<file path="config.mk">
export PLATFORM = asap7
export DESIGN_NAME = ones_pattern_gen
export DESIGN_NICKNAME = d
export VERILOG_FILES = /design/src/rtl/q_8_34f_pkg.sv /design/src/rtl/ones_pattern_ctrl.sv /design/src/rtl/ones_pattern_gen.sv
export SDC_FILE = /design/constraint.sdc
export NUM_CORES = 1
export LEC_CHECK = 0
export ABC_AREA = 1
export BUFFER_PORTS_ARGS = -buffer_cell BUFx4_ASAP7_75t_R
export CAP_MARGIN = 20
export CELL_PAD_IN_SITES_DETAIL_PLACEMENT = 1
export CELL_PAD_IN_SITES_GLOBAL_PLACEMENT = 1
export CORE_MARGIN = 1
export CORE_UTILIZATION = 37
export CORNER = BC
export DETAILED_ROUTE_END_ITERATION = 8
export PLACE_DENSITY_LB_ADDON = 0.1
export SLEW_MARGIN = 5
export SYNTH_ARGS = -nofsm -noshare
export SYNTH_HDL_FRONTEND = slang
export SYNTH_SLANG_ARGS = --single-unit
</file>
<file path="constraint.sdc">
# times in ps, capacitances in fF
create_clock -name clk -period 160 [get_ports clk]
set_clock_uncertainty 15 [all_clocks]
set_input_delay 24 -clock clk [delete_from_list [all_inputs] [get_ports clk]]
set_output_delay 24 -clock clk [all_outputs]
set_load 2 [all_outputs]
</file>
<file path="src/rtl/q_8_34f_pkg.sv">
// Shared constants and controller state encoding for the ones pattern generator.
// Pure declarations; no logic, no latency, no flow control.
package q_8_34f_pkg;

    localparam int data_size = 8;
    localparam int r2_size   = $clog2(data_size) + 1;

    typedef enum logic [0:0] {
        S_idle = 1'b0,
        S_1    = 1'b1
    } state_t;

endpackage

</file>
<file path="src/rtl/ones_pattern_ctrl.sv">
// Controller for the ones pattern generator: sequences load, shift and decrement.
// Latency: one load cycle, then one shift per requested one, then one exit cycle.
// Backpressure: none; start is only honoured while idle (rdy high).
module ones_pattern_ctrl
    import q_8_34f_pkg::*;
(
    input  logic clk,
    input  logic rst,
    input  logic start,
    input  logic zero,
    output logic load_regs,
    output logic decr_r2,
    output logic shift,
    output logic done,
    output logic rdy
);

    state_t state_q;
    state_t state_d;
    logic   Q_out;
    logic   q_out_d;

    always_ff @(posedge clk) begin
        if (rst) begin
            state_q <= S_idle;
            Q_out   <= 1'b0;
        end else begin
            state_q <= state_d;
            Q_out   <= q_out_d;
        end
    end

    always_comb begin
        state_d   = state_q;
        load_regs = 1'b0;
        decr_r2   = 1'b0;
        shift     = 1'b0;
        q_out_d   = 1'b0;
        case (state_q)
            S_idle: begin
                if (start) begin
                    load_regs = 1'b1;
                    state_d   = S_1;
                end
            end
            S_1: begin
                if (zero) begin
                    // Flag the exit so done is a pure register output in the idle cycle.
                    state_d = S_idle;
                    q_out_d = 1'b1;
                end else begin
                    shift   = 1'b1;
                    decr_r2 = 1'b1;
                end
            end
            default: state_d = S_idle;
        endcase
    end

    assign rdy  = (state_q == S_idle);
    assign done = Q_out;

endmodule

</file>
<file path="src/rtl/ones_pattern_gen.sv">
// Builds a data_size-bit word holding cnt_in ones, packed at the LSB or MSB end.
// Latency: k+1 cycles after the load edge for saturated count k; rdy high when idle.
// Backpressure: start/cnt_in ignored while busy; requests above data_size saturate and set ovf.
module ones_pattern_gen
    import q_8_34f_pkg::*;
#(
    parameter int data_size = q_8_34f_pkg::data_size,
    parameter int r2_size   = $clog2(data_size) + 1,
    parameter bit MSB_FIRST = 1'b0
) (
    input  logic                 clk,
    input  logic                 rst,
    input  logic                 start,
    input  logic [r2_size-1:0]   cnt_in,
    output logic [data_size-1:0] data_out,
    output logic                 rdy,
    output logic                 done,
    output logic                 ovf
);

    localparam logic [r2_size-1:0] MAX_CNT = r2_size'(data_size);

    logic [data_size-1:0] r1_q, r1_d;
    logic [r2_size-1:0]   r2_q, r2_d;
    logic                 ovf_q, ovf_d;
    logic [data_size-1:0] r1_shifted;
    logic                 over;
    logic                 zero;
    logic                 load_regs;
    logic                 decr_r2;
    logic                 shift;

    ones_pattern_ctrl controller (
        .clk       (clk),
        .rst       (rst),
        .start     (start),
        .zero      (zero),
        .load_regs (load_regs),
        .decr_r2   (decr_r2),
        .shift     (shift),
        .done      (done),
        .rdy       (rdy)
    );

    assign zero = (r2_q == '0);
    assign over = (cnt_in > MAX_CNT);

    // Saturation bounds the shift count to data_size, so no one is ever pushed out.
    assign r1_shifted = MSB_FIRST ? {1'b1, r1_q[data_size-1:1]}
                                  : {r1_q[data_size-2:0], 1'b1};

    always_comb begin
        r1_d  = r1_q;
        r2_d  = r2_q;
        ovf_d = ovf_q;
        if (load_regs) begin
            r1_d  = '0;
            r2_d  = over ? MAX_CNT : cnt_in;
            ovf_d = over;
        end else begin
            if (shift) begin
                r1_d = r1_shifted;
            end
            if (decr_r2) begin
                r2_d = r2_q - 1'b1;
            end
        end
    end

    always_ff @(posedge clk) begin
        if (rst) begin
            r1_q  <= '0;
            r2_q  <= '0;
            ovf_q <= 1'b0;
        end else begin
            r1_q  <= r1_d;
            r2_q  <= r2_d;
            ovf_q <= ovf_d;
        end
    end

    assign data_out = r1_q;
    assign ovf      = ovf_q;

endmodule

</file>
Word level (Yosys, flattened, before mapping):

Index checks and enable logic that the tools add are counted.

* bits in registers: 15
* input bits: 7
* logic and storage cells: 21
* bits in latches: 0
* output and inout port bits: 11
* RAM bits: 0
* memories: 0
* bits in read-only memories: 0

* $lt $le $gt $ge: 1
* multiply operators: 0
* shift operators: 0
* equal/unequal tests: 0
* div/mod/pow operators: 0
* add/subtract/negate cells: 1
* bitwise gates (word level): 1
* mux-type cells: 9
* reduce and logical (&&, ||, !) cells: 4

Operator list (count)
* $mux 4: 3
* $mux 1: 5
* $gt 4x4->1 const B: 1
* $logic_not 4->1: 1
* $reduce_or 2->1: 2
* $sub 4x1->4 const B: 1
* $pmux 1 s2: 1
* $reduce_bool 2->1: 1
* $not 1->1: 1

Logic depth before layout (Yosys ltp):

Gate-level depths: netlist of the first run.

* word-level depth: 5
* mapped depth: 6
* gate-level depth less buffers: 6

By module:

A second synthesis of the first run with hierarchy kept.

* cells, all modules: 89
* area, all modules: 11.212 um2

By module, submodules not included
* ones_pattern_gen: area an instance 9.681 um2, cells an instance 76, seq. area each 3.791 um2, times used 1
* ones_pattern_ctrl: area an instance 1.531 um2, cells an instance 13, seq. area each 0.583 um2, times used 1

Worst setup path before layout of the first run:

OpenSTA, ideal clock, no wires.

* path kind: register to register
* start point: reg controller.state_q
* end point: reg r1_q[1] (netlist: data_out[1])
* clock period less this slack: 168.9 ps
* path buffers: 1
* arrival: 138.7 ps
* setup slack: -8.9 ps
* cell stages (with the launch flop): 6
* setup time: 15.2 ps
* data required time: 129.8 ps
* cells stage by stage: DFFHQNx1 > INVx1 > OAI21x1 > BUFx4f > NAND2x1 > AND3x2

* cells in the longest elaborated chain, start to end: 2
* elaborated cells between the ends (all ways): 3
* those cells by class: mux: 2; reduce/logical: 1

Ends and longest elaborated chain
* start, declared: line ones_pattern_ctrl.sv:18 `state_t state_q;`
* start signal, assigned: line ones_pattern_ctrl.sv:25 `state_q <= S_idle;`
* start signal, assigned: line ones_pattern_ctrl.sv:28 `state_q <= state_d;`
* $mux 1: line ones_pattern_ctrl.sv:39 `case (state_q)`
* $reduce_or 2->1 (no source line)
* end signal, assigned: line ones_pattern_gen.sv:76 `r1_q <= r1_d;`
* end, declared: line ones_pattern_gen.sv:23 `logic [data_size-1:0] r1_q, r1_d;`

Several ways; a longest one is shown, not always the timed one.
A chain may end at the register's enable or synchronous reset.

Final worst setup path of the first run:

* start point: reg r2_q[0]
* end point: reg r1_q[0] (netlist: data_out[0])

* cells in the longest elaborated chain, start to end: 3

Ends and longest elaborated chain
* start, declared: line ones_pattern_gen.sv:24 `logic [r2_size-1:0] r2_q, r2_d;`
* start signal, assigned: line ones_pattern_gen.sv:77 `r2_q <= r2_d;`
* $logic_not 4->1: line ones_pattern_gen.sv:45 `assign zero = (r2_q == '0);`
* $mux 1: line ones_pattern_ctrl.sv:47 `if (zero) begin`
* $mux 1: line ones_pattern_ctrl.sv:39

Every way passes these cells.

==> results.sh, run 1 <==
export IMPL_drt_iter0_drc=18
export IMPL_yosysSeqAreaShare_pct=37.7
export IMPL_drc_errors=0
export IMPL_arrival_ps=169
export IMPL_p_per_area_mw_per_mm2=27100
export IMPL_drive_gt1_share_pct=47.2
export IMPL_grt_util_all_layers_pct=4.59
export IMPL_endpoint_kind="flop"
export IMPL_ys_warn_count=1
export IMPL_tns_ps=0
export IMPL_layout_common_cells="NAND2x1, BUFx4, INVx1"
export IMPL_period_share_pct=98.8
export IMPL_die_w_um=7.60
export IMPL_tritoncts="built"
export IMPL_fin_hold_ws_ps=7.42
export IMPL_synthSimpleGateAreaFrac_pct=37.6
export IMPL_grt_pass1_wl_um=344
export IMPL_synth_xor_area_share_pct=2.76
export IMPL_layout_nets=131
export IMPL_total_power_mw=0.430
export IMPL_htree_num_levels=1
export IMPL_crit_type="reg2reg"
export IMPL_grt_pass1_vias=843
export IMPL_setup_viol_count_final=0
export IMPL_cp_start_kind="flop"
export IMPL_cp_slowest_cell="DFFHQNx1"
export IMPL_wl_um=194
export IMPL_ys_ff_latch=15
export IMPL_fmax_mhz=6330
export IMPL_tightest_slew_ps=61.3
export IMPL_die_y_um=7.60
export IMPL_finalHoldViolCount=0
export IMPL_setup_slack_ps=1.95
export IMPL_synth_compound_area_share_pct=13.3
export IMPL_wl_per_cell_um=1.19
export IMPL_clk_latency_ps=33
export IMPL_max_stage_delay_ps=50
export IMPL_syn_instance_count=93
export IMPL_rows=20
export IMPL_crit_required_ps=171
export IMPL_globalplace_congestion=0.476
export IMPL_cts_buffers=3
export IMPL_avgViaCountPerCell=4.86
export IMPL_max_slew_margin_pct=80.9
export IMPL_die_area_um2=57.8
export IMPL_synth_comb_area_leader="simple AND/OR/NAND/NOR gates"
export IMPL_cts_sinks=15
export IMPL_status="complete, no violations"
export IMPL_initial_core_util_pct=38.6
export IMPL_clockRootBuffer="BUFx2"
export IMPL_fin_cells=163
export IMPL_rsz0062_at_grt="true"
export IMPL_synth_cell_types=23
export IMPL_peakVddDrop_v=0.0133
export IMPL_via_count=792
export IMPL_areaGrowthSynthToFinish_pct=36.6
export IMPL_synth_fa_ha_area_share_pct=0
export IMPL_cts_path_max_buffers=2
export IMPL_hold_path_class="in2reg"
export IMPL_slew_viol_final=0
export IMPL_clk_pin_slew_ps=20
export IMPL_placed_cells=157
export IMPL_pre_cts_slack_ps=-1.42
export IMPL_antenna_left=0
export IMPL_place_area_um2=15.2
export IMPL_post_route_min_period_ps=158
export IMPL_gr_total_overflow=0
export IMPL_design_area_um2=15.8
export IMPL_synth_nets=100
export IMPL_core_um2=30.0
export IMPL_dr_pass1_iters=2
export IMPL_syn_avg_cell_area_um2=0.125
export IMPL_diodes=0
export IMPL_drv_cap=0
export IMPL_syn_area_um2=11.6
export IMPL_dp_hpwl_um=163
export IMPL_critical_path_cell_chain="NAND2x2, NOR2x2, AOI21x1, OA21x2"
export IMPL_grt_max_degree=11
export IMPL_path_max_fanout=8
export IMPL_num_io_pins=18
export IMPL_io_buffers=17
export IMPL_power_leakage_nw=10.6
export IMPL_final_core_util_pct=52.8
-- sequential cells by signal (all words and copies together), names as in the netlist --
name and count:
ovf 1, controller.state_q 1, r2_q 4, controller.done 1
data_out 8
-- report_power, final --
| group | internal (mW) | switching (mW) |
|---|---|---|
| sequential | 0.159 | 0.0136 |
| combinational | 0.0711 | 0.0690 |
| clock | 0.0674 | 0.0494 |
| total | 0.298 | 0.132 |
-- synthesized netlist by cell type, drive strengths merged --
master,n,area [um2]
AO32,1,0.117
AND3,10,0.977
NOR2,3,0.379
NAND2,20,1.87
OA21,3,0.306
OR3,1,0.0875
BUF,1,0.117
NOR3,1,0.160
OAI21,4,0.467
AOI21,4,0.467
NAND3,3,0.481
XOR2,2,0.321
AND2,4,0.408
INV,19,0.889
AO21,2,0.190
DFFHQN,15,4.37
-- final timing paths --
check,cells past startpoint,slack [ps],to,startpoint
worst min register to register,2,29,ovf,ovf
worst max-delay path,4,2,data_out[0],r2_q[0]
worst min-delay path,4,7,r2_q[0],rst
worst max register to register,4,2,data_out[0],r2_q[0]
-- metal layers --
metal	global-route usage (%)	part of all wire [%]	vias up	routed length, um
M3	8.58	44	26	86
M2	9.90	44	407	86
M1	-	-	349	-
M7	0	0	-	0
M6	0	0	0	0
M4	2.21	7.2	10	14
M5	1.97	3.6	0	7
-- what timing repair did --
action | CTS | global route
endpoints found under the hold margin | 3 | 0
setup endpoints to repair | 0 | 9
setup buffers | 0 | 0
hold buffers | 2 | 0
gates resized for setup | 0 | 1
-- logic make-up (layout without fill, tap and decap cells) --
logic type                count (synthesis)  count (layout)
AOI/OAI and AO/OA                        14              14
xor gates and xnor gates                  2               2
buffers and inverters                    20              50
DFF                                      15              15
and+or+nand+nor                          42              42
-- final cells by class --
| type | count | area [um2] |
|---|---|---|
| Clock buffer | 4 | 0.452 |
| Timing Repair Buffer | 27 | 2.64 |
| Fill cell | 241 | 14.2 |
| Multi-Input combinational cell | 58 | 6.28 |
| Tap cell | 40 | 1.17 |
| Sequential cell | 15 | 4.40 |
| Inverter | 19 | 0.904 |
-- critical path: cells and delay by family (launching register included) --
kind	cells	cell delay, ps
AOI/OAI and AO/OA	2	56
and+or+nand+nor	2	30
DFF	1	50
Note: power is estimated with default switching activity, not from simulation.
==> inputs of run 2 (changes only) <==
CELL_PAD_IN_SITES_GLOBAL_PLACEMENT = 2   (was 1)
CORE_UTILIZATION = 31   (was 37)
==> results.sh, run 2 (synthesis results as in run 1) <==
export IMPL_core_um2=35.9
export IMPL_dr_pass1_iters=1
export IMPL_place_area_um2=15.4
export IMPL_largest_reg_flops=8
export IMPL_drc_errors=0
export IMPL_max_slew_margin_pct=80.6
export IMPL_endpoint_kind="flop"
export IMPL_placed_cells=161
export IMPL_grt_pass1_wl_um=368
export IMPL_cts_buffers=3
export IMPL_num_io_pins=18
export IMPL_crit_type="reg2reg"
export IMPL_pre_cts_slack_ps=-4.37
export IMPL_num_fill_cells=250
export IMPL_areaGrowthSynthToFinish_pct=45.2
export IMPL_p_sw_mw=0.140
export IMPL_dp_hpwl_um=176
export IMPL_cts_path_max_buffers=2
export IMPL_power_leakage_nw=11.6
export IMPL_wl_um=216
export IMPL_globalplace_congestion=0.472
export IMPL_initial_core_util_pct=32.3
export IMPL_status="complete, no violations"
export IMPL_tns_ps=0
export IMPL_period_share_pct=99.2
export IMPL_tritoncts="built"
export IMPL_arrival_ps=170
export IMPL_grt_use_m3_pct=8.25
export IMPL_fmax_mhz=6300
export IMPL_diodes=0
export IMPL_grt_util_all_layers_pct=4.43
export IMPL_layout_nets=135
export IMPL_setup_slack_ps=1.29
export IMPL_fin_cells=171
export IMPL_cp_start_kind="flop"
export IMPL_slew_viol_final=0
export IMPL_cts_sinks=15
export IMPL_final_core_util_pct=46.9
export IMPL_via_count=852
export IMPL_m2_usage_pct=9.22
export IMPL_design_area_um2=16.9
export IMPL_multi_input_area_um2=6.42
export IMPL_sw_frac_of_total_pct=28.6
export IMPL_gr_total_overflow=0
export IMPL_post_route_min_period_ps=159
export IMPL_setup_viol_count_final=0
export IMPL_antenna_left=0
export IMPL_p_per_area_mw_per_mm2=29100
export IMPL_grt_pass1_vias=886
export IMPL_drive_gt1_share_pct=50.4
export IMPL_drv_cap=0
export IMPL_rows=22
export IMPL_drt_iter0_drc=0
export IMPL_fin_hold_ws_ps=8.55
export IMPL_tightest_slew_ps=62.1
export IMPL_io_buffers=17
export IMPL_layout_common_cells="NAND2x1, INVx1, BUFx4"
export IMPL_rsz0062_at_grt="true"
export IMPL_crit_required_ps=171
export IMPL_clk_pin_slew_ps=22
export IMPL_htree_num_levels=1
export IMPL_clockRootBuffer="BUFx2"
export IMPL_combPwrFrac_pct=32.2
export IMPL_avgViaCountPerCell=4.98
export IMPL_critical_path_cell_chain="NAND2x2, NOR2x2, AOI21x1, NAND2x1, AND3x2"
export IMPL_intPower_mw=0.351
export IMPL_use_m4_pct=2.25
export IMPL_path_max_fanout=8
export IMPL_die_area_um2=65.9
export IMPL_finalHoldViolCount=0
export IMPL_final_common_cell="NAND2x1"
export IMPL_die_w_um=8.12
export IMPL_max_stage_delay_ps=51
export IMPL_total_power_mw=0.491
export IMPL_peakVddDrop_v=0.00872
export IMPL_busiest_layer="M2"
export IMPL_clk_latency_ps=33
export IMPL_grt_max_degree=11
export IMPL_wl_per_cell_um=1.26
export IMPL_power_frac_seq_pct=35.1
export IMPL_cp_slowest_cell="DFFHQNx2"
export IMPL_hold_path_class="in2reg"
export IMPL_seqCellArea_um2=4.42
export IMPL_power_frac_clock_pct=32.7
export IMPL_die_y_um=8.12
-- run 2: cell count changes in the layout (fill, tap and decap cells not counted), sizes merged --
cell  delta
BUF      +4
-- run 2: layout make-up --
type,instances,share of cell area [%]
clock buffer,4,3.89
inverter,19,5.36
multi-input combinational,58,38.1
sequential,15,26.2
tap,44,7.61
timing repair buffer,31,18.9
-- run 2: worst max-delay path: cells and delay by family (launching register included) --
family,cells,cell delay [ps]
simple gates,4,59
compound gates,1,25
flops,1,51
-- run 2: timing repair --
action	CTS	global route
endpoints found under the setup margin	3	7
resized for setup	1	4
setup buffers	4	0
pin swaps	3	6
endpoints found under the hold margin	3	0
hold buffers	2	0
-- run 2: metal layers --
metal / vias up / wire length (um) / share of wire [%]
M6: 0 / 0 / 0
M1: 356 / - / -
M2: 458 / 92 / 43
M3: 27 / 99 / 46
M5: 0 / 8 / 3.7
M4: 11 / 15 / 6.9
M7: - / 0 / 0
-- run 2: power by group through the flow --
stage                     logic [mW]  clock network, mW  registers (mW)
after detailed placement       0.141                  0           0.178
after global placement         0.140                  0           0.178
final                          0.158              0.160           0.172
after global routing           0.165              0.166           0.173
after CTS                      0.155              0.162           0.172
after floorplan               0.0976                  0           0.179
-- run 2: worst paths after layout --
path | start | end | slack [ps] | cells past startpoint
max reg2reg | r2_q[1] | data_out[2] | 1 | 5
min | rst | r2_q[0] | 9 | 4
min reg2reg | ovf | ovf | 29 | 2
max | r2_q[1] | data_out[2] | 1 | 5
==> inputs of run 3 (changes only) <==
REMOVE_ABC_BUFFERS = 1   (was default)
==> results.sh, run 3 (synthesis results as in run 1) <==
export IMPL_grt_max_degree=11
export IMPL_period_share_pct=98.8
export IMPL_fin_cells=168
export IMPL_dp_hpwl_um=172
export IMPL_max_slew_margin_pct=80.3
export IMPL_path_buf_inv=0
export IMPL_antenna_left=0
export IMPL_drive_gt1_share_pct=46.8
export IMPL_crit_required_ps=171
export IMPL_wl_per_cell_um=1.24
export IMPL_core_um2=35.9
export IMPL_crit_type="reg2reg"
export IMPL_layout_nets=132
export IMPL_drc_errors=0
export IMPL_intPower_mw=0.299
export IMPL_wl_um=209
export IMPL_diodes=0
export IMPL_tritoncts="built"
export IMPL_drt_iter0_drc=13
export IMPL_largest_reg_flops=8
export IMPL_fmax_mhz=6330
export IMPL_status="complete, no violations"
export IMPL_dr_pass1_iters=2
export IMPL_max_stage_delay_ps=51
export IMPL_cp_start_kind="flop"
export IMPL_tns_ps=0
export IMPL_htree_num_levels=1
export IMPL_clk_latency_ps=32
export IMPL_gr_total_overflow=0
export IMPL_path_delay_family="simple AND/OR/NAND/NOR gates"
export IMPL_power_frac_clock_pct=27.3
export IMPL_cts_buffers=3
export IMPL_initial_core_util_pct=32.3
export IMPL_die_area_um2=65.9
export IMPL_p_per_area_mw_per_mm2=27000
export IMPL_grt_pass1_wl_um=353
export IMPL_tightest_slew_ps=62.9
export IMPL_rows=22
export IMPL_power_frac_seq_pct=40.0
export IMPL_clockRootBuffer="BUFx2"
export IMPL_fin_hold_ws_ps=8.80
export IMPL_rsz0062_at_grt="true"
export IMPL_num_io_pins=18
export IMPL_peakVddDrop_v=0.00646
export IMPL_power_leakage_nw=10.6
export IMPL_setup_viol_count_final=0
export IMPL_cts_sinks=15
export IMPL_placed_cells=162
export IMPL_path_max_fanout=8
export IMPL_via_count=803
export IMPL_io_buffers=17
export IMPL_globalplace_congestion=0.482
export IMPL_final_core_util_pct=44.5
export IMPL_arrival_ps=169
export IMPL_avgViaCountPerCell=4.78
export IMPL_areaGrowthSynthToFinish_pct=37.8
export IMPL_grt_util_all_layers_pct=4.27
export IMPL_combPwrFrac_pct=32.7
export IMPL_hold_path_class="in2reg"
export IMPL_finalHoldViolCount=0
export IMPL_clk_pin_slew_ps=21
export IMPL_layout_common_cells="NAND2x1, INVx1, BUFx4"
export IMPL_endpoint_kind="flop"
export IMPL_total_power_mw=0.432
export IMPL_post_route_min_period_ps=158
export IMPL_grt_pass1_vias=816
export IMPL_cp_slowest_cell="DFFHQNx2"
export IMPL_cts_path_max_buffers=2
export IMPL_p_sw_mw=0.133
export IMPL_drv_cap=0
export IMPL_final_common_cell="NAND2x1"
export IMPL_sw_frac_of_total_pct=30.7
export IMPL_critical_path_cell_chain="NAND2x2, NOR2x2, AOI21x1, NAND2x1, AND3x2"
export IMPL_die_y_um=8.12
export IMPL_slew_viol_final=0
export IMPL_die_w_um=8.12
-- run 3: changes by cell type in the layout (fill, tap and decap cells not counted), sizes merged --
cell / change
BUF: -3
-- run 3: worst paths after layout --
kind          startpoint          end  slack, ps  cells after the start
max              r2_q[1]  data_out[2]          2                      5
max reg2reg      r2_q[1]  data_out[2]          2                      5
min reg2reg  data_out[0]  data_out[1]         28                      2
min                  rst      r2_q[0]          9                      4
-- run 3: cell type report --
cell class	count	area [um2]
Clock buffer	4	0.452
Fill cell	244	19.9
Multi-Input combinational cell	58	6.23
Sequential cell	15	4.42
Tap cell	44	1.28
Inverter	19	0.889
Timing Repair Buffer	28	2.73
-- run 3: power groups by stage --
stage | registers, mW | clock network (mW) | logic, mW
final | 0.173 | 0.118 | 0.141
after global routing | 0.174 | 0.123 | 0.149
after CTS | 0.172 | 0.120 | 0.143
after detailed placement | 0.178 | 0 | 0.141
after global placement | 0.177 | 0 | 0.141
after floorplan | 0.178 | 0 | 0.0953
-- run 3: layer usage --
metal	global-route usage [%]	routed length [um]
M7	0	0
M6	0	0
M5	2.03	7
M4	1.69	11
M3	7.53	92
M2	9.84	96
-- run 3: through the flow --
stage	instance area, um2	worst slack (ps)
floorplan	11.5	-16.3
global placement	15.4	-4.94
detailed placement	15.4	-5.17
CTS	16.0	-0.766
global route	16.0	-2.62
finish	16.0	1.99
-- run 3: what timing repair did --
action / 4_1_cts / 5_1_grt
hold buffers: 2 / 0
endpoints found under the setup margin: 8 / 9
setup buffers: 0 / 0
gates resized for setup: 1 / 2
pin swaps: 1 / 3
endpoints found under the hold margin: 3 / 0
-- run 3: worst register-to-register path, stage delays in order (launching register included) --
cell and delay (ps):
DFFHQNx2 51, NAND2x2 14, NOR2x2 9, AOI21x1 25, NAND2x1 17, AND3x2 21
